==> src/rtl/udp_pid_cmd.sv <==
// rtl/udp_pid_cmd.sv - 8-byte UDP command frame decoder driving the motor PID parameter bank
// Optional motor-enable watchdog: define UDP_PID_CMD_WDOG_EN.
module udp_pid_cmd #(
   parameter logic [7:0]  MAGIC       = 8'hA5,
   parameter logic [31:0] WDOG_CYCLES = 32'd27_000_000
) (
   input  logic        clk,
   input  logic        rst_n,
   input  logic        pay_vld,
   input  logic [7:0]  pay_byte,
   input  logic [15:0] pay_idx,
   input  logic        udp_done,
   input  logic [47:0] udp_src_mac,
   input  logic [31:0] udp_src_ip,
   input  logic [15:0] udp_src_port,
   output logic [31:0] setpoint,
   output logic [31:0] kp,
   output logic [31:0] ki,
   output logic [31:0] kd,
   output logic        motor_en,
   output logic        rep_req,
   output logic [7:0]  rep_status,
   output logic [7:0]  rep_addr,
   output logic [31:0] rep_data,
   output logic [47:0] rep_mac,
   output logic [31:0] rep_ip,
   output logic [15:0] rep_port
);

   typedef enum logic [1:0] {IDLE, CHECK, EXEC} state_t;

   localparam logic [7:0] OP_WRITE = 8'h01;
   localparam logic [7:0] OP_READ  = 8'h02;

   state_t      state, next_state;
   logic [7:0]  stage [8];
   logic [3:0]  cnt;
   logic [7:0]  cmd [8];
   logic [3:0]  cmd_cnt;
   logic [47:0] cmd_mac;
   logic [31:0] cmd_ip;
   logic [15:0] cmd_port;

   logic        snap;
   logic        commit;
   logic [7:0]  csum;
   logic [7:0]  status;
   logic [31:0] cmd_data;
   logic [31:0] rd_val;
   logic [31:0] wr_val;
   logic        do_write;
   logic        wdog_trip;

   always_ff @(posedge clk or negedge rst_n) begin
      if (!rst_n) state <= IDLE;
      else        state <= next_state;
   end

   // Commit (register write + reply latch) happens on the CHECK->EXEC edge,
   // so rep_req is high for exactly the EXEC cycle, two cycles after udp_done.
   always_comb begin
      next_state = state;
      snap       = 1'b0;
      commit     = 1'b0;
      case (state)
         IDLE: begin
            if (udp_done) begin
               snap       = 1'b1;
               next_state = CHECK;
            end
         end
         CHECK: begin
            commit     = 1'b1;
            next_state = EXEC;
         end
         EXEC:    next_state = IDLE;
         default: next_state = IDLE;
      endcase
   end

   always_comb begin
      csum     = cmd[0] ^ cmd[1] ^ cmd[2] ^ cmd[3] ^ cmd[4] ^ cmd[5] ^ cmd[6];
      cmd_data = {cmd[3], cmd[4], cmd[5], cmd[6]};
      status   = 8'd0;
      if (cmd_cnt < 4'd8)                              status = 8'd1;
      else if (cmd[0] != MAGIC)                        status = 8'd2;
      else if (csum != cmd[7])                         status = 8'd3;
      else if (cmd[1] != OP_WRITE && cmd[1] != OP_READ) status = 8'd4;
      else if (cmd[2] > 8'd4)                          status = 8'd5;
      do_write = (status == 8'd0) && (cmd[1] == OP_WRITE);
      case (cmd[2])
         8'd0:    rd_val = setpoint;
         8'd1:    rd_val = kp;
         8'd2:    rd_val = ki;
         8'd3:    rd_val = kd;
         8'd4:    rd_val = {31'd0, motor_en};
         default: rd_val = 32'd0;
      endcase
      wr_val = (cmd[2] == 8'd4) ? {31'd0, cmd_data[0]} : cmd_data;
   end

   // Snapshot clears the buffer, so bytes arriving in CHECK/EXEC start a fresh frame.
   always_ff @(posedge clk or negedge rst_n) begin
      if (!rst_n) begin
         for (int i = 0; i < 8; i++) stage[i] <= 8'd0;
         cnt <= 4'd0;
      end else if (snap) begin
         for (int i = 0; i < 8; i++) stage[i] <= 8'd0;
         cnt <= 4'd0;
      end else if (pay_vld) begin
         if (pay_idx < 16'd8) stage[pay_idx[2:0]] <= pay_byte;
         if (cnt != 4'hF)     cnt <= cnt + 4'd1;
      end
   end

   always_ff @(posedge clk or negedge rst_n) begin
      if (!rst_n) begin
         for (int i = 0; i < 8; i++) cmd[i] <= 8'd0;
         cmd_cnt  <= 4'd0;
         cmd_mac  <= 48'd0;
         cmd_ip   <= 32'd0;
         cmd_port <= 16'd0;
      end else if (snap) begin
         for (int i = 0; i < 8; i++) cmd[i] <= stage[i];
         cmd_cnt  <= cnt;
         cmd_mac  <= udp_src_mac;
         cmd_ip   <= udp_src_ip;
         cmd_port <= udp_src_port;
      end
   end

   always_ff @(posedge clk or negedge rst_n) begin
      if (!rst_n) begin
         setpoint   <= 32'd0;
         kp         <= 32'd0;
         ki         <= 32'd0;
         kd         <= 32'd0;
         motor_en   <= 1'b0;
         rep_req    <= 1'b0;
         rep_status <= 8'd0;
         rep_addr   <= 8'd0;
         rep_data   <= 32'd0;
         rep_mac    <= 48'd0;
         rep_ip     <= 32'd0;
         rep_port   <= 16'd0;
      end else begin
         rep_req <= 1'b0;
         if (commit) begin
            rep_req    <= 1'b1;
            rep_status <= status;
            rep_addr   <= cmd[2];
            rep_mac    <= cmd_mac;
            rep_ip     <= cmd_ip;
            rep_port   <= cmd_port;
            if (status != 8'd0) rep_data <= 32'd0;
            else if (do_write)  rep_data <= wr_val;
            else                rep_data <= rd_val;
         end
         if (commit && do_write && cmd[2] == 8'd0) setpoint <= cmd_data;
         if (commit && do_write && cmd[2] == 8'd1) kp <= cmd_data;
         if (commit && do_write && cmd[2] == 8'd2) ki <= cmd_data;
         if (commit && do_write && cmd[2] == 8'd3) kd <= cmd_data;
         // An explicit enable write wins over a watchdog trip on the same edge.
         if (commit && do_write && cmd[2] == 8'd4) motor_en <= cmd_data[0];
         else if (wdog_trip)                       motor_en <= 1'b0;
      end
   end

`ifdef UDP_PID_CMD_WDOG_EN
   logic [31:0] wdog_cnt;

   always_ff @(posedge clk or negedge rst_n) begin
      if (!rst_n)                                wdog_cnt <= 32'd0;
      else if (commit && status == 8'd0)         wdog_cnt <= 32'd0;
      else if (wdog_cnt != 32'hFFFF_FFFF)        wdog_cnt <= wdog_cnt + 32'd1;
   end

   assign wdog_trip = motor_en && (wdog_cnt >= WDOG_CYCLES);
`else
   logic unused_cfg;
   assign unused_cfg = ^WDOG_CYCLES;
   assign wdog_trip  = 1'b0;
`endif

endmodule
==> config.mk <==
export PLATFORM = asap7
export DESIGN_NAME = udp_pid_cmd
export DESIGN_NICKNAME = d
export VERILOG_FILES = /design/src/rtl/udp_pid_cmd.sv
export SDC_FILE = /design/constraint.sdc
export NUM_CORES = 1
export LEC_CHECK = 0
export ABC_AREA = 1
export BUFFER_PORTS_ARGS = -buffer_cell BUFx4_ASAP7_75t_R
export CAP_MARGIN = 20
export CORE_MARGIN = 1
export CORE_UTILIZATION = 41
export CORNER = BC
export CTS_CLUSTER_DIAMETER = 15
export DETAILED_ROUTE_END_ITERATION = 16
export PLACE_DENSITY_LB_ADDON = 0.15
export SLEW_MARGIN = 20
export SYNTH_ARGS = -nofsm -noshare
export SYNTH_HDL_FRONTEND = slang
export SYNTH_SLANG_ARGS = --single-unit
==> constraint.sdc <==
# times in ps, capacitances in fF
create_clock -name clk -period 880 [get_ports clk]
set_input_delay 176 -clock clk [delete_from_list [all_inputs] [get_ports clk]]
set_output_delay 176 -clock clk [all_outputs]
set_load 1 [all_outputs]
==> results of run 1 <==
[power breakdown]
part,internal [mW],leakage [nW],switching (mW)
Clock,0.348,11.1,0.313
Combinational,0.281,152,0.313
Sequential,0.748,52.6,0.0684
Total,1.38,216,0.694
[state kept, by name, summed over array words and instances, names as in the netlist]
| signal | flops |
|---|---|
| ki | 32 |
| cnt | 4 |
| cmd | 64 |
| cmd_cnt | 1 |
| cmd_ip | 32 |
| cmd_mac | 48 |
| cmd_port | 16 |
| rep_status | 3 |
| motor_en | 1 |
| rep_addr | 8 |
| state | 2 |
| stage | 64 |
| setpoint | 32 |
| rep_port | 16 |
| rep_req | 1 |
| rep_ip | 32 |
| rep_data | 32 |
| rep_mac | 48 |
| kp | 32 |
| kd | 32 |
[synthesized netlist by cell type]
library cell | number | area (sq um)
AND4x1_ASAP7_75t_R | 4 | 0.408
BUFx4f_ASAP7_75t_R | 2 | 0.233
NOR3x1_ASAP7_75t_R | 36 | 5.77
AO21x1_ASAP7_75t_R | 316 | 27.6
INVx2_ASAP7_75t_R | 6 | 0.350
NAND3x1_ASAP7_75t_R | 141 | 22.6
OAI21x1_ASAP7_75t_R | 205 | 23.9
OR5x1_ASAP7_75t_R | 1 | 0.117
AOI22x1_ASAP7_75t_R | 7 | 1.02
BUFx6f_ASAP7_75t_R | 25 | 3.65
AOI221x1_ASAP7_75t_R | 26 | 5.31
TIEHIx1_ASAP7_75t_R | 1 | 0.0437
NOR3x2_ASAP7_75t_R | 1 | 0.292
AO22x1_ASAP7_75t_R | 10 | 1.31
NAND2x2_ASAP7_75t_R | 1 | 0.146
AO32x1_ASAP7_75t_R | 2 | 0.233
BUFx3_ASAP7_75t_R | 5 | 0.437
XOR2x2_ASAP7_75t_R | 36 | 5.77
AND2x2_ASAP7_75t_R | 41 | 3.59
OA211x2_ASAP7_75t_R | 2 | 0.233
AND5x1_ASAP7_75t_R | 3 | 0.350
NOR2x1_ASAP7_75t_R | 389 | 34.0
NAND3x2_ASAP7_75t_R | 1 | 0.292
BUFx4_ASAP7_75t_R | 1 | 0.102
NOR2x2_ASAP7_75t_R | 1 | 0.146
BUFx2_ASAP7_75t_R | 131 | 9.55
XNOR2x2_ASAP7_75t_R | 10 | 1.60
AOI211x1_ASAP7_75t_R | 1 | 0.175
AND3x1_ASAP7_75t_R | 21 | 1.84
XOR2x1_ASAP7_75t_R | 5 | 0.875
NAND2x1_ASAP7_75t_R | 266 | 23.3
TIELOx1_ASAP7_75t_R | 1 | 0.0437
DFFASRHQNx1_ASAP7_75t_R | 500 | 190
AOI21x1_ASAP7_75t_R | 28 | 3.27
OA21x2_ASAP7_75t_R | 2 | 0.204
OA22x2_ASAP7_75t_R | 1 | 0.146
INVx1_ASAP7_75t_R | 364 | 15.9
[critical path: stages, from the launching register on]
cell,delay (ps)
DFFASRHQNx1_ASAP7_75t_R,56
AND5x1_ASAP7_75t_R,33
AND3x1_ASAP7_75t_R,14
BUFx3_ASAP7_75t_R,34
NOR2x1_ASAP7_75t_R,28
NOR2x1_ASAP7_75t_R,24
INVx1_ASAP7_75t_R,23
NOR3x2_ASAP7_75t_R,74
BUFx6f_ASAP7_75t_R,55
NAND3x1_ASAP7_75t_R,37
NAND2x1_ASAP7_75t_R,9
[metal layers]
| metal | vias up | global-route usage [%] | wire length [um] |
|---|---|---|---|
| M7 | - | 0 | 0 |
| M6 | 14 | 0 | 0 |
| M2 | 14800 | 26.3 | 3750 |
| M1 | 9227 | - | - |
| M5 | 18 | 3.22 | 491 |
| M4 | 351 | 1.87 | 774 |
| M3 | 1531 | 20.0 | 4400 |
[worst min-delay path by stage]
stage                     slack [ps]  depth (start not counted)      to   start
after floorplan                   39                          1  cmd[0]  cmd[0]
after global placement            41                          1  cmd[7]  cmd[7]
after detailed placement          41                          1  cmd[6]  cmd[6]
after CTS                         41                          1  cmd[6]  cmd[6]
after global routing              42                          1  cmd[4]  cmd[4]
final                             41                          1  cmd[6]  cmd[6]
[final cells by class]
cell class	instances	area [sq um]	share of cell area, %
sequential	500	190	41.4
multi-input combinational	1557	165	36.0
timing repair buffer	423	44.6	9.74
tie	505	22.1	4.83
inverter	370	16.4	3.58
clock buffer	43	10.7	2.35
tap	283	8.25	1.80
clock inverter	8	1.01	0.220
[through the flow]
| stage | cell area (sq um) | power (mW) | setup WS [ps] |
|---|---|---|---|
| after floorplan | 406 | 1.22 | 532 |
| after global placement | 444 | 1.42 | 371 |
| after detailed placement | 444 | 1.43 | 364 |
| after CTS | 456 | 2.08 | 406 |
| after global routing | 457 | 2.14 | 356 |
| final | 457 | 2.07 | 358 |
[logic make-up after synthesis]
| family | Yosys count |
|---|---|
| AOI/OAI and AO/OA | 600 |
| xor gates and xnor gates | 51 |
| buffers and inverters | 534 |
| DFF | 500 |
| other | 2 |
| and+or+nand+nor | 906 |
==> impl_metrics.prom, run 1 <==
# TYPE chip_impl_metric gauge
chip_impl_metric{name="worst_skew_pair.late_latency",unit="ps"} 82
chip_impl_metric{name="post-cts-setup-buffers",unit=""} 0
chip_impl_metric{name="wire_length_of_the_first_global_routing_pass",unit="mm"} 14.1
chip_impl_metric{name="ios",unit=""} 398
chip_impl_metric{name="yosys_register_bits",unit=""} 500
chip_impl_info{name="path_class",value="reg2reg"} 1
chip_impl_info{name="rr_startpoint",value="cmd[47]"} 1
chip_impl_metric{name="final-max-slew-violation-count",unit=""} 0
chip_impl_info{name="reg2reg_to",value="setpoint[11]"} 1
chip_impl_info{name="min-delay-path-class",value="reg2reg"} 1
chip_impl_metric{name="grt_pass1_vias",unit=""} 23500
chip_impl_metric{name="die_area",unit="sq mm"} 0.00106
chip_impl_metric{name="io_buffer_count",unit=""} 392
chip_impl_metric{name="wl",unit="mm"} 9.42
chip_impl_metric{name="ir_worst_vdd",unit="uV"} 2180
chip_impl_info{name="worstSetupStartpoint",value="cmd[47]"} 1
chip_impl_metric{name="num_rows",unit=""} 113
chip_impl_metric{name="cts_buffer_depth",unit=""} 3
chip_impl_metric{name="syn_area",unit="sq um"} 384
chip_impl_metric{name="power_dens_cells",unit="mW/mm^2"} 4530
chip_impl_info{name="synth_comb_area_leader",value="simple AND/OR/NAND/NOR gates"} 1
chip_impl_metric{name="initial_core_util",unit="%"} 41.2
chip_impl_info{name="timing.critical_path.to_type",value="register"} 1
chip_impl_metric{name="die_y",unit="um"} 32.6
chip_impl_metric{name="detail_route.drc_violations",unit=""} 0
chip_impl_metric{name="routed_via_density",unit=""} 7.04
chip_impl_metric{name="path_max_fanout",unit=""} 63
chip_impl_metric{name="final_hold_fails",unit=""} 0
chip_impl_metric{name="cts.clk_slew.worst_paths",unit="ps"} 15
chip_impl_metric{name="wl_per_cell",unit="um"} 2.55
chip_impl_metric{name="cap_violations",unit=""} 0
chip_impl_metric{name="number_of_antenna_violating_nets_in_the_routed_design",unit=""} 0
chip_impl_metric{name="utilization",unit="%"} 49.0
chip_impl_metric{name="synth-xor-area-share",unit="%"} 2.15
chip_impl_metric{name="syn-instance-count",unit=""} 2593
chip_impl_metric{name="die_w",unit="um"} 32.6
chip_impl_metric{name="fillerInstances",unit=""} 4738
chip_impl_info{name="layout_common_cells",value="DFFASRHQNx1_ASAP7_75t_R (500), TIEHIx1_ASAP7_75t_R (500), BUFx4_ASAP7_75t_R (391)"} 1
chip_impl_metric{name="seq_area_frac_synth",unit="%"} 49.3
chip_impl_metric{name="min_period",unit="ps"} 522
chip_impl_info{name="clk_root_buffer_cell",value="BUFx8_ASAP7_75t_R"} 1
chip_impl_metric{name="pin_count_of_the_biggest_net_entering_global_routing",unit=""} 172
chip_impl_metric{name="core_region_area",unit="sq um"} 933
chip_impl_metric{name="cts_hold_buffers",unit=""} 0
chip_impl_metric{name="layout.cells.non_filler",unit=""} 3689
chip_impl_metric{name="post_synth_num_cell_types",unit=""} 37
chip_impl_metric{name="via_count",unit=""} 26000
chip_impl_metric{name="critPathRequiredTime",unit="ps"} 947
chip_impl_metric{name="finalWeightedCongestion",unit=""} 0.579
chip_impl_metric{name="reg2reg_slack",unit="ps"} 358
chip_impl_info{name="critPathLaunchType",value="register"} 1
chip_impl_metric{name="finalSetupViolCount",unit=""} 0
chip_impl_metric{name="detailedRoute.firstPassIterationCount",unit=""} 4
chip_impl_info{name="rsz_0062_raised_after_global_routing",value="no"} 1
chip_impl_metric{name="max_clock_freq",unit="MHz"} 1910
chip_impl_metric{name="yosysWarningCount",unit=""} 1
chip_impl_metric{name="finalNetCount",unit=""} 3509
chip_impl_info{name="setup.worst_path.end",value="setpoint[11]"} 1
chip_impl_info{name="status",value="finished, final reports clean"} 1
chip_impl_metric{name="cts_bufs_inserted",unit=""} 28
chip_impl_metric{name="critical_path_arrival",unit="ps"} 589
chip_impl_metric{name="timing_worst_slew_pin_value",unit="ps"} 244
chip_impl_info{name="tritoncts",value="built"} 1
chip_impl_metric{name="synthAdderAreaFrac",unit="%"} 0
chip_impl_metric{name="hpwlAfterDp",unit="mm"} 6.88
chip_impl_metric{name="htree_num_levels",unit=""} 1
chip_impl_metric{name="postCtsResizedCells",unit=""} 0
chip_impl_metric{name="share_of_cells_above_drive_strength_1",unit="%"} 17.1
chip_impl_metric{name="cellLeakagePower",unit="nW"} 216
chip_impl_metric{name="worst_r2r_path_depth",unit=""} 10
chip_impl_metric{name="initialDrtViolationCount",unit=""} 603
chip_impl_metric{name="synth-simple-area-share",unit="%"} 24.2
chip_impl_metric{name="finClkSkew",unit="ps"} 12.9
chip_impl_metric{name="synth_area_per_cell",unit="sq um"} 0.148
chip_impl_metric{name="min_period_over_period",unit="%"} 59.4
chip_impl_metric{name="synth_compound_gate_area_share",unit="%"} 16.5
chip_impl_metric{name="area.growth.synth_to_final",unit="%"} 19.0
chip_impl_metric{name="grt_usage",unit="%"} 10.4
chip_impl_metric{name="cts_sinks",unit=""} 500
chip_impl_metric{name="dp.cells",unit=""} 3634
chip_impl_metric{name="antennaDiodeCount",unit=""} 0
chip_impl_metric{name="slew_headroom",unit="%"} 23.6
chip_impl_metric{name="globalRouteOverflowTotal",unit=""} 0
chip_impl_metric{name="fin_tns_setup",unit="ps"} 0
chip_impl_metric{name="timing.hold.ws",unit="ps"} 40.6
Power figures use the tool's default switching activity.
==> run 2, diff against run 1 <==
==> constraint.sdc (replaced) <==
# times in ps, capacitances in fF
create_clock -name clk -period 520 [get_ports clk]
set_input_delay 104 -clock clk [delete_from_list [all_inputs] [get_ports clk]]
set_output_delay 104 -clock clk [all_outputs]
set_load 1 [all_outputs]
==> run 2 against run 1 <==
Sequential share of layout area about the same. Global-route usage hardly changed. Hold slack worse by 23 ps. Worst setup slack got worse by 210 ps. First-iteration DRC count up 4.6%. Non-clock buffer count is 17 higher. Combinational power increased by 70%. Final cell count grew 0.30%. Count of clock-buffer cells in the layout down 6. Sequential cell count did not move. Register-to-register slack worse by 210 ps. Critical endpoint is now ki[23].
==> impl_metrics.prom, run 2 (synthesized netlist as in run 1, its figures left out) <==
# TYPE chip_impl_metric gauge
chip_impl_metric{name="cts.clk_slew.worst_paths",unit="ps"} 16
chip_impl_metric{name="path_max_fanout",unit=""} 30
chip_impl_metric{name="detail_route.drc_violations",unit=""} 0
chip_impl_metric{name="wl_per_cell",unit="um"} 2.56
chip_impl_metric{name="worst_skew_pair.late_latency",unit="ps"} 79
chip_impl_metric{name="cts_buffer_depth",unit=""} 3
chip_impl_metric{name="area.growth.synth_to_final",unit="%"} 19.1
chip_impl_metric{name="dp_worst_setup_slack",unit="ps"} 160
chip_impl_metric{name="dr_wl_m3",unit="mm"} 4.49
chip_impl_metric{name="cellLeakagePower",unit="nW"} 217
chip_impl_metric{name="htree_num_levels",unit=""} 1
chip_impl_metric{name="timing_worst_slew_pin_value",unit="ps"} 254
chip_impl_metric{name="critPathRequiredTime",unit="ps"} 589
chip_impl_metric{name="min_period",unit="ps"} 373
chip_impl_metric{name="final-max-slew-violation-count",unit=""} 0
chip_impl_metric{name="min_period_over_period",unit="%"} 71.6
chip_impl_metric{name="wire_length_of_the_first_global_routing_pass",unit="mm"} 14.0
chip_impl_metric{name="num_rows",unit=""} 113
chip_impl_metric{name="antennaDiodeCount",unit=""} 0
chip_impl_metric{name="final_critical_path_setup_slack",unit="ps"} 147
chip_impl_metric{name="hpwlAfterDp",unit="mm"} 6.93
chip_impl_metric{name="grt_util_m2",unit="%"} 26.3
chip_impl_metric{name="finalNetCount",unit=""} 3525
chip_impl_metric{name="post-cts-setup-buffers",unit=""} 0
chip_impl_metric{name="finalWeightedCongestion",unit=""} 0.578
chip_impl_metric{name="grtUsagem3",unit="%"} 20.3
chip_impl_info{name="min-delay-path-class",value="in2async"} 1
chip_impl_metric{name="final_hold_fails",unit=""} 0
chip_impl_metric{name="slew_headroom",unit="%"} 20.6
chip_impl_info{name="critPathLaunchType",value="register"} 1
chip_impl_metric{name="routed_via_density",unit=""} 7.08
chip_impl_metric{name="pin_count_of_the_biggest_net_entering_global_routing",unit=""} 187
chip_impl_metric{name="critical_path_arrival",unit="ps"} 442
chip_impl_metric{name="m4_wirelength",unit="um"} 879
chip_impl_metric{name="wl_m2",unit="mm"} 3.73
chip_impl_info{name="reg_top3",value="cmd (64), stage (64)"} 1
chip_impl_metric{name="dp.cells",unit=""} 3653
chip_impl_metric{name="cts_hold_buffers",unit=""} 0
chip_impl_metric{name="grt_pass1_vias",unit=""} 23200
chip_impl_metric{name="number_of_antenna_violating_nets_in_the_routed_design",unit=""} 0
chip_impl_metric{name="grt_usage",unit="%"} 10.4
chip_impl_metric{name="core_region_area",unit="sq um"} 933
chip_impl_metric{name="cts_bufs_inserted",unit=""} 27
chip_impl_metric{name="ios",unit=""} 398
chip_impl_info{name="status",value="finished, final reports clean"} 1
chip_impl_metric{name="globalRouteOverflowTotal",unit=""} 0
chip_impl_metric{name="detailedRoute.firstPassIterationCount",unit=""} 4
chip_impl_metric{name="cap_violations",unit=""} 0
chip_impl_metric{name="die_w",unit="um"} 32.6
chip_impl_metric{name="io_buffer_count",unit=""} 392
chip_impl_metric{name="finClkSkew",unit="ps"} 9.36
chip_impl_metric{name="die_area",unit="sq mm"} 0.00106
chip_impl_info{name="layout_common_cells",value="DFFASRHQNx1_ASAP7_75t_R (500), TIEHIx1_ASAP7_75t_R (500), BUFx4_ASAP7_75t_R (391)"} 1
chip_impl_info{name="worstSetupStartpoint",value="cmd[12]"} 1
chip_impl_metric{name="via_count",unit=""} 26200
chip_impl_metric{name="power_dens_cells",unit="mW/mm^2"} 7580
chip_impl_info{name="rsz_0062_raised_after_global_routing",value="no"} 1
chip_impl_metric{name="detailed_place.area",unit="sq um"} 446
chip_impl_metric{name="share_of_cells_above_drive_strength_1",unit="%"} 17.4
chip_impl_metric{name="postCtsResizedCells",unit=""} 0
chip_impl_metric{name="wl",unit="mm"} 9.48
chip_impl_metric{name="initial_core_util",unit="%"} 41.2
chip_impl_metric{name="finalSetupViolCount",unit=""} 0
chip_impl_info{name="path_class",value="reg2reg"} 1
chip_impl_metric{name="cts_sinks",unit=""} 500
chip_impl_info{name="grt_busiest_layer",value="M2"} 1
chip_impl_metric{name="timing.hold.ws",unit="ps"} 17.9
chip_impl_metric{name="initialDrtViolationCount",unit=""} 631
chip_impl_metric{name="ir_worst_vdd",unit="uV"} 3710
chip_impl_metric{name="design_area",unit="sq um"} 458
chip_impl_metric{name="max_clock_freq",unit="MHz"} 2680
chip_impl_metric{name="layout.cells.non_filler",unit=""} 3700
chip_impl_info{name="tritoncts",value="built"} 1
chip_impl_info{name="clk_root_buffer_cell",value="BUFx8_ASAP7_75t_R"} 1
chip_impl_metric{name="use_m4",unit="%"} 2.25
chip_impl_info{name="rr_startpoint",value="cmd[12]"} 1
chip_impl_metric{name="fin_tns_setup",unit="ps"} 0
chip_impl_metric{name="die_y",unit="um"} 32.6
chip_impl_info{name="timing.critical_path.to_type",value="register"} 1
run 2: changes by cell type in the layout (fill, tap and decap cells not counted), sizes merged:
| cell | delta |
|---|---|
| BUF | +11 |
run 2: metal layers:
layer,up-vias,part of all wire (%)
M2,15000,39
M1,9253,-
M4,340,9.3
M3,1594,47
M7,-,0
M5,6,4.0
M6,6,0
run 2: where the power goes:
| part | switching (mW) | leakage (nW) | internal [mW] |
|---|---|---|---|
| registers | 0.115 | 52.6 | 1.27 |
| logic | 0.533 | 154 | 0.477 |
| clock network | 0.528 | 10.4 | 0.552 |
| total | 1.18 | 217 | 2.29 |
run 2: path summary, 6_finish.rpt:
path                            slack, ps  cells past startpoint     endpoint
worst max-delay path                  147                     13       ki[23]
worst min-delay path                   18                      1    cmd_ip[9]
worst max register to register        147                     13       ki[23]
worst min register to register         41                      1       cmd[6]
max in group asynchronous             268                      4  rep_mac[17]
min in group clk                       41                      2  cmd_mac[32]
run 2: critical path, stage by stage (launching register included):
cell,delay (ps)
DFFASRHQNx1_ASAP7_75t_R,57
XOR2x2_ASAP7_75t_R,38
INVx2_ASAP7_75t_R,10
NAND3x1_ASAP7_75t_R,19
NAND3x1_ASAP7_75t_R,10
NAND2x1_ASAP7_75t_R,11
NOR2x1_ASAP7_75t_R,9
NAND2x1_ASAP7_75t_R,14
NOR2x2_ASAP7_75t_R,16
NAND3x2_ASAP7_75t_R,16
NOR3x2_ASAP7_75t_R,53
BUFx6f_ASAP7_75t_R,46
NAND3x1_ASAP7_75t_R,21
NAND2x1_ASAP7_75t_R,9
run 2: area by class of cell:
| type | count | area (sq um) |
|---|---|---|
| fill | 4642 | 475 |
| sequential | 500 | 190 |
| multi-input combinational | 1557 | 165 |
| timing repair buffer | 440 | 45.9 |
| tie | 505 | 22.1 |
| inverter | 370 | 16.4 |
| clock buffer | 37 | 9.90 |
| tap | 283 | 8.25 |
| clock inverter | 8 | 0.991 |
run 2: per-stage QoR:
step                util, %  power [mW]
floorplan                 -        2.06
global placement       47.9        2.41
detailed placement     47.9        2.42
CTS                    49.0        3.49
global route           49.1        3.58
finish                 49.1        3.47
==> run 3, diff against run 2 <==
--- a/config.mk
+++ b/config.mk
@@ -5,7 +5,7 @@
 export SDC_FILE = /design/constraint.sdc
 export NUM_CORES = 1
 export LEC_CHECK = 0
-export ABC_AREA = 1
+export ABC_AREA = 0
 export BUFFER_PORTS_ARGS = -buffer_cell BUFx4_ASAP7_75t_R
 export CAP_MARGIN = 20
 export CORE_MARGIN = 1
==> constraint.sdc (replaced) <==
# times in ps, capacitances in fF
create_clock -name clk -period 320 [get_ports clk]
set_input_delay 64 -clock clk [delete_from_list [all_inputs] [get_ports clk]]
set_output_delay 64 -clock clk [all_outputs]
set_load 1 [all_outputs]
==> run 3 against run 2 <==
Area after synthesis fell by 8.5%. Final cell count fell by 7.2%. First-iteration DRC count fell by 8.6%. Via count fell by 6.2%. Register-to-register slack got worse by 130 ps.
==> impl_metrics.prom, run 3 <==
# TYPE chip_impl_metric gauge
chip_impl_info{name="timing.critical_path.cells",value="XOR2x2, XNOR2x2, XNOR2x1, OR4x2, OR3x2, BUFx3, OA21x2, AOI21x1"} 1
chip_impl_metric{name="initialDrtViolationCount",unit=""} 577
chip_impl_metric{name="cp.buffers_inverters",unit=""} 1
chip_impl_metric{name="cts.clk_slew.worst_paths",unit="ps"} 16
chip_impl_metric{name="htree_num_levels",unit=""} 1
chip_impl_metric{name="grt_usage",unit="%"} 10.4
chip_impl_metric{name="cts_buffer_depth",unit=""} 3
chip_impl_metric{name="ir_worst_vdd",unit="uV"} 7580
chip_impl_metric{name="fillerInstances",unit=""} 4438
chip_impl_metric{name="globalRouteOverflowTotal",unit=""} 0
chip_impl_metric{name="core_region_area",unit="sq um"} 853
chip_impl_metric{name="die_area",unit="sq um"} 979
chip_impl_metric{name="io_buffer_count",unit=""} 392
chip_impl_metric{name="number_of_antenna_violating_nets_in_the_routed_design",unit=""} 0
chip_impl_metric{name="dr_wl_m3",unit="mm"} 4.24
chip_impl_metric{name="cts_bufs_inserted",unit=""} 27
chip_impl_metric{name="final_hold_fails",unit=""} 0
chip_impl_metric{name="die_w",unit="um"} 31.3
chip_impl_metric{name="cts_sinks",unit=""} 500
chip_impl_info{name="path_class",value="reg2reg"} 1
chip_impl_metric{name="critical_path_arrival",unit="ps"} 358
chip_impl_metric{name="routed_via_density",unit=""} 7.15
chip_impl_metric{name="area.growth.synth_to_final",unit="%"} 21.5
chip_impl_metric{name="die_y",unit="um"} 31.3
chip_impl_info{name="yosysTopAreaCell",value="DFFASRHQNx1_ASAP7_75t_R"} 1
chip_impl_metric{name="hpwlAfterDp",unit="mm"} 6.15
chip_impl_info{name="timing.critical_path.to_type",value="register"} 1
chip_impl_metric{name="yosysWarningCount",unit=""} 1
chip_impl_metric{name="worst_skew_pair.late_latency",unit="ps"} 77
chip_impl_metric{name="ios",unit=""} 398
chip_impl_metric{name="antennaDiodeCount",unit=""} 0
chip_impl_metric{name="m4_wirelength",unit="um"} 824
chip_impl_info{name="rsz_0062_raised_after_global_routing",value="no"} 1
chip_impl_metric{name="holdPathStages",unit=""} 2
chip_impl_info{name="status",value="finished, final reports clean"} 1
chip_impl_metric{name="proportion_of_register_bits_with_asynchronous_set_or_reset_after_synthesis",unit="%"} 100
chip_impl_metric{name="detailedRoute.firstPassIterationCount",unit=""} 4
chip_impl_info{name="crit_path_top_delay_cell",value="DFFASRHQNx1_ASAP7_75t_R"} 1
chip_impl_metric{name="path_max_fanout",unit=""} 28
chip_impl_metric{name="syn_area",unit="sq um"} 352
chip_impl_info{name="rr_startpoint",value="cmd[46]"} 1
chip_impl_metric{name="dp_worst_setup_slack",unit="ps"} 27.8
chip_impl_metric{name="wl_m2",unit="mm"} 3.19
chip_impl_metric{name="power_dens_cells",unit="mW/mm^2"} 15600
chip_impl_metric{name="proportion_of_netlist_area_held_by_the_largest_area_contributor",unit="%"} 53.9
chip_impl_info{name="clk_root_buffer_cell",value="BUFx8_ASAP7_75t_R"} 1
chip_impl_info{name="critPathLaunchType",value="register"} 1
chip_impl_metric{name="crit_path_cell_count",unit=""} 8
chip_impl_metric{name="post_synth_num_cell_types",unit=""} 35
chip_impl_metric{name="seq_area_frac_synth",unit="%"} 53.9
chip_impl_metric{name="critPathRequiredTime",unit="ps"} 374
chip_impl_metric{name="final-max-slew-violation-count",unit=""} 0
chip_impl_metric{name="slew_headroom",unit="%"} 26.2
chip_impl_metric{name="cellLeakagePower",unit="nW"} 213
chip_impl_metric{name="pin_count_of_the_biggest_net_entering_global_routing",unit=""} 87
chip_impl_metric{name="min_period",unit="ps"} 304
chip_impl_info{name="tritoncts",value="built"} 1
chip_impl_info{name="reg_top3",value="cmd (64), stage (64)"} 1
chip_impl_metric{name="share_of_cells_above_drive_strength_1",unit="%"} 29.9
chip_impl_metric{name="finClkSkew",unit="ps"} 10.2
chip_impl_info{name="worstSetupStartpoint",value="cmd[46]"} 1
chip_impl_metric{name="initial_core_util",unit="%"} 41.2
chip_impl_info{name="layout_common_cells",value="DFFASRHQNx1_ASAP7_75t_R (500), TIEHIx1_ASAP7_75t_R (500), BUFx4_ASAP7_75t_R (391)"} 1
chip_impl_metric{name="via_count",unit=""} 24500
chip_impl_metric{name="yosys_register_bits",unit=""} 500
chip_impl_metric{name="design_area",unit="sq um"} 428
chip_impl_metric{name="timing_worst_slew_pin_value",unit="ps"} 236
chip_impl_metric{name="finalSetupViolCount",unit=""} 0
chip_impl_info{name="min-delay-path-class",value="in2reg"} 1
chip_impl_info{name="main_synth_ff_type",value="DFFASRHQNx1_ASAP7_75t_R"} 1
chip_impl_metric{name="finalWeightedCongestion",unit=""} 0.572
chip_impl_info{name="worst_hold_startpoint",value="udp_src_mac[23]"} 1
chip_impl_info{name="yosysMostFrequentCell",value="DFFASRHQNx1_ASAP7_75t_R"} 1
chip_impl_metric{name="num_rows",unit=""} 108
chip_impl_metric{name="max_stage_delay",unit="ps"} 56
chip_impl_metric{name="detail_route.drc_violations",unit=""} 0
chip_impl_metric{name="postCtsResizedCells",unit=""} 0
chip_impl_metric{name="min_period_over_period",unit="%"} 95.0
chip_impl_metric{name="wl",unit="mm"} 8.64
chip_impl_metric{name="wl_per_cell",unit="um"} 2.52
chip_impl_metric{name="cap_violations",unit=""} 0
chip_impl_metric{name="p_total",unit="mW"} 6.67
chip_impl_metric{name="syn-instance-count",unit=""} 2287
chip_impl_info{name="cp_top_family",value="simple AND/OR/NAND/NOR gates"} 1
chip_impl_metric{name="finalNetCount",unit=""} 3270
chip_impl_metric{name="max_clock_freq",unit="MHz"} 3290
chip_impl_info{name="ys_top_cells_by_count",value="DFFASRHQNx1_ASAP7_75t_R (500), INVx1_ASAP7_75t_R (292), NAND2x1_ASAP7_75t_R (218), AO21x1_ASAP7_75t_R (194)"} 1
chip_impl_metric{name="fin_tns_setup",unit="ps"} 0
chip_impl_info{name="ys_top_cells_by_area",value="DFFASRHQNx1_ASAP7_75t_R (54%), AOI21x1_ASAP7_75t_R (6.1%), NAND2x1_ASAP7_75t_R (5.4%), OA21x2_ASAP7_75t_R (5.3%), AO21x1_ASAP7_75t_R (4.8%)"} 1
chip_impl_metric{name="wire_length_of_the_first_global_routing_pass",unit="mm"} 12.8
chip_impl_metric{name="worst_r2r_path_depth",unit=""} 8
chip_impl_metric{name="detailed_place.area",unit="sq um"} 415
chip_impl_metric{name="grt_pass1_vias",unit=""} 21900
chip_impl_metric{name="final_critical_path_setup_slack",unit="ps"} 16.1
chip_impl_metric{name="synth_area_per_cell",unit="sq um"} 0.154
[run 3: cell types whose count changed after synthesis, moves of 48 or more]
cell,before,now
OAI21x1_ASAP7_75t_R,205,0
INVx1_ASAP7_75t_R,364,292
AO21x1_ASAP7_75t_R,316,194
OA211x2_ASAP7_75t_R,2,96
NOR2x1_ASAP7_75t_R,389,132
AND3x1_ASAP7_75t_R,21,69
AOI21x1_ASAP7_75t_R,28,184
NAND2x1_ASAP7_75t_R,266,218
OA21x2_ASAP7_75t_R,2,184
NAND3x1_ASAP7_75t_R,141,1
[run 3: report_power, final]
part | switching [mW] | internal (mW)
Clock | 0.828 | 0.873
Combinational | 1.13 | 1.25
Sequential | 0.252 | 2.33
Total | 2.21 | 4.46
[run 3: through the flow]
| stage | hold slack (ps) | instances | util, % |
|---|---|---|---|
| 5_1_grt | 0.117 | 3433 | 50.1 |
| 3_5_place_dp | 38.8 | 3354 | 48.6 |
| 4_1_cts | 0.0744 | 3428 | 50.1 |
| 6_report | 4.35 | 3433 | 50.1 |
| 3_3_place_gp | 38.8 | 3354 | 48.6 |
| 2_1_floorplan | 37.3 | 2790 | - |
[run 3: layout make-up]
class	instances	area, sq um	area share (%)
clock buffer	38	9.86	2.30
inverter	292	12.8	3.00
tap	271	7.90	1.85
clock inverter	7	0.569	0.133
multi-input combinational	1300	132	30.9
sequential	500	190	44.3
tie	505	22.1	5.17
timing repair buffer	520	52.9	12.4
[run 3: final timing paths]
| check | end | slack (ps) |
|---|---|---|
| max in group asynchronous | kd[5] | 160 |
| worst min-delay path | cmd_mac[23] | 4 |
| worst min register to register | setpoint[2] | 39 |
| worst max register to register | kd[5] | 16 |
| worst max-delay path | kd[5] | 16 |
| min in group asynchronous | cmd_mac[17] | 14 |
[run 3: cell families (layout without fill, tap and decap cells)]
family                    count (synthesis)  count (layout)  share of synthesized area (%)
AOI/OAI and AO/OA                       695             695                           21.0
and+or+nand+nor                         548             548                           13.8
other                                     2             505                         0.0249
DFF                                     500             500                           53.9
buffers and inverters                   485             857                           8.66
xor gates and xnor gates                 57              57                           2.70
[run 3: metal layers]
layer,vias to the layer above,global-route usage [%]
M1,8566,-
M2,14100,24.8
M3,1543,21.3
M4,356,2.34
M5,2,2.44
M6,0,0
M7,-,0
[run 3: repair_timing]
| action | 4_1_cts | 5_1_grt |
|---|---|---|
| setup buffers | 0 | 0 |
| hold endpoints to repair | 61 | 5 |
| hold buffers | 29 | 5 |
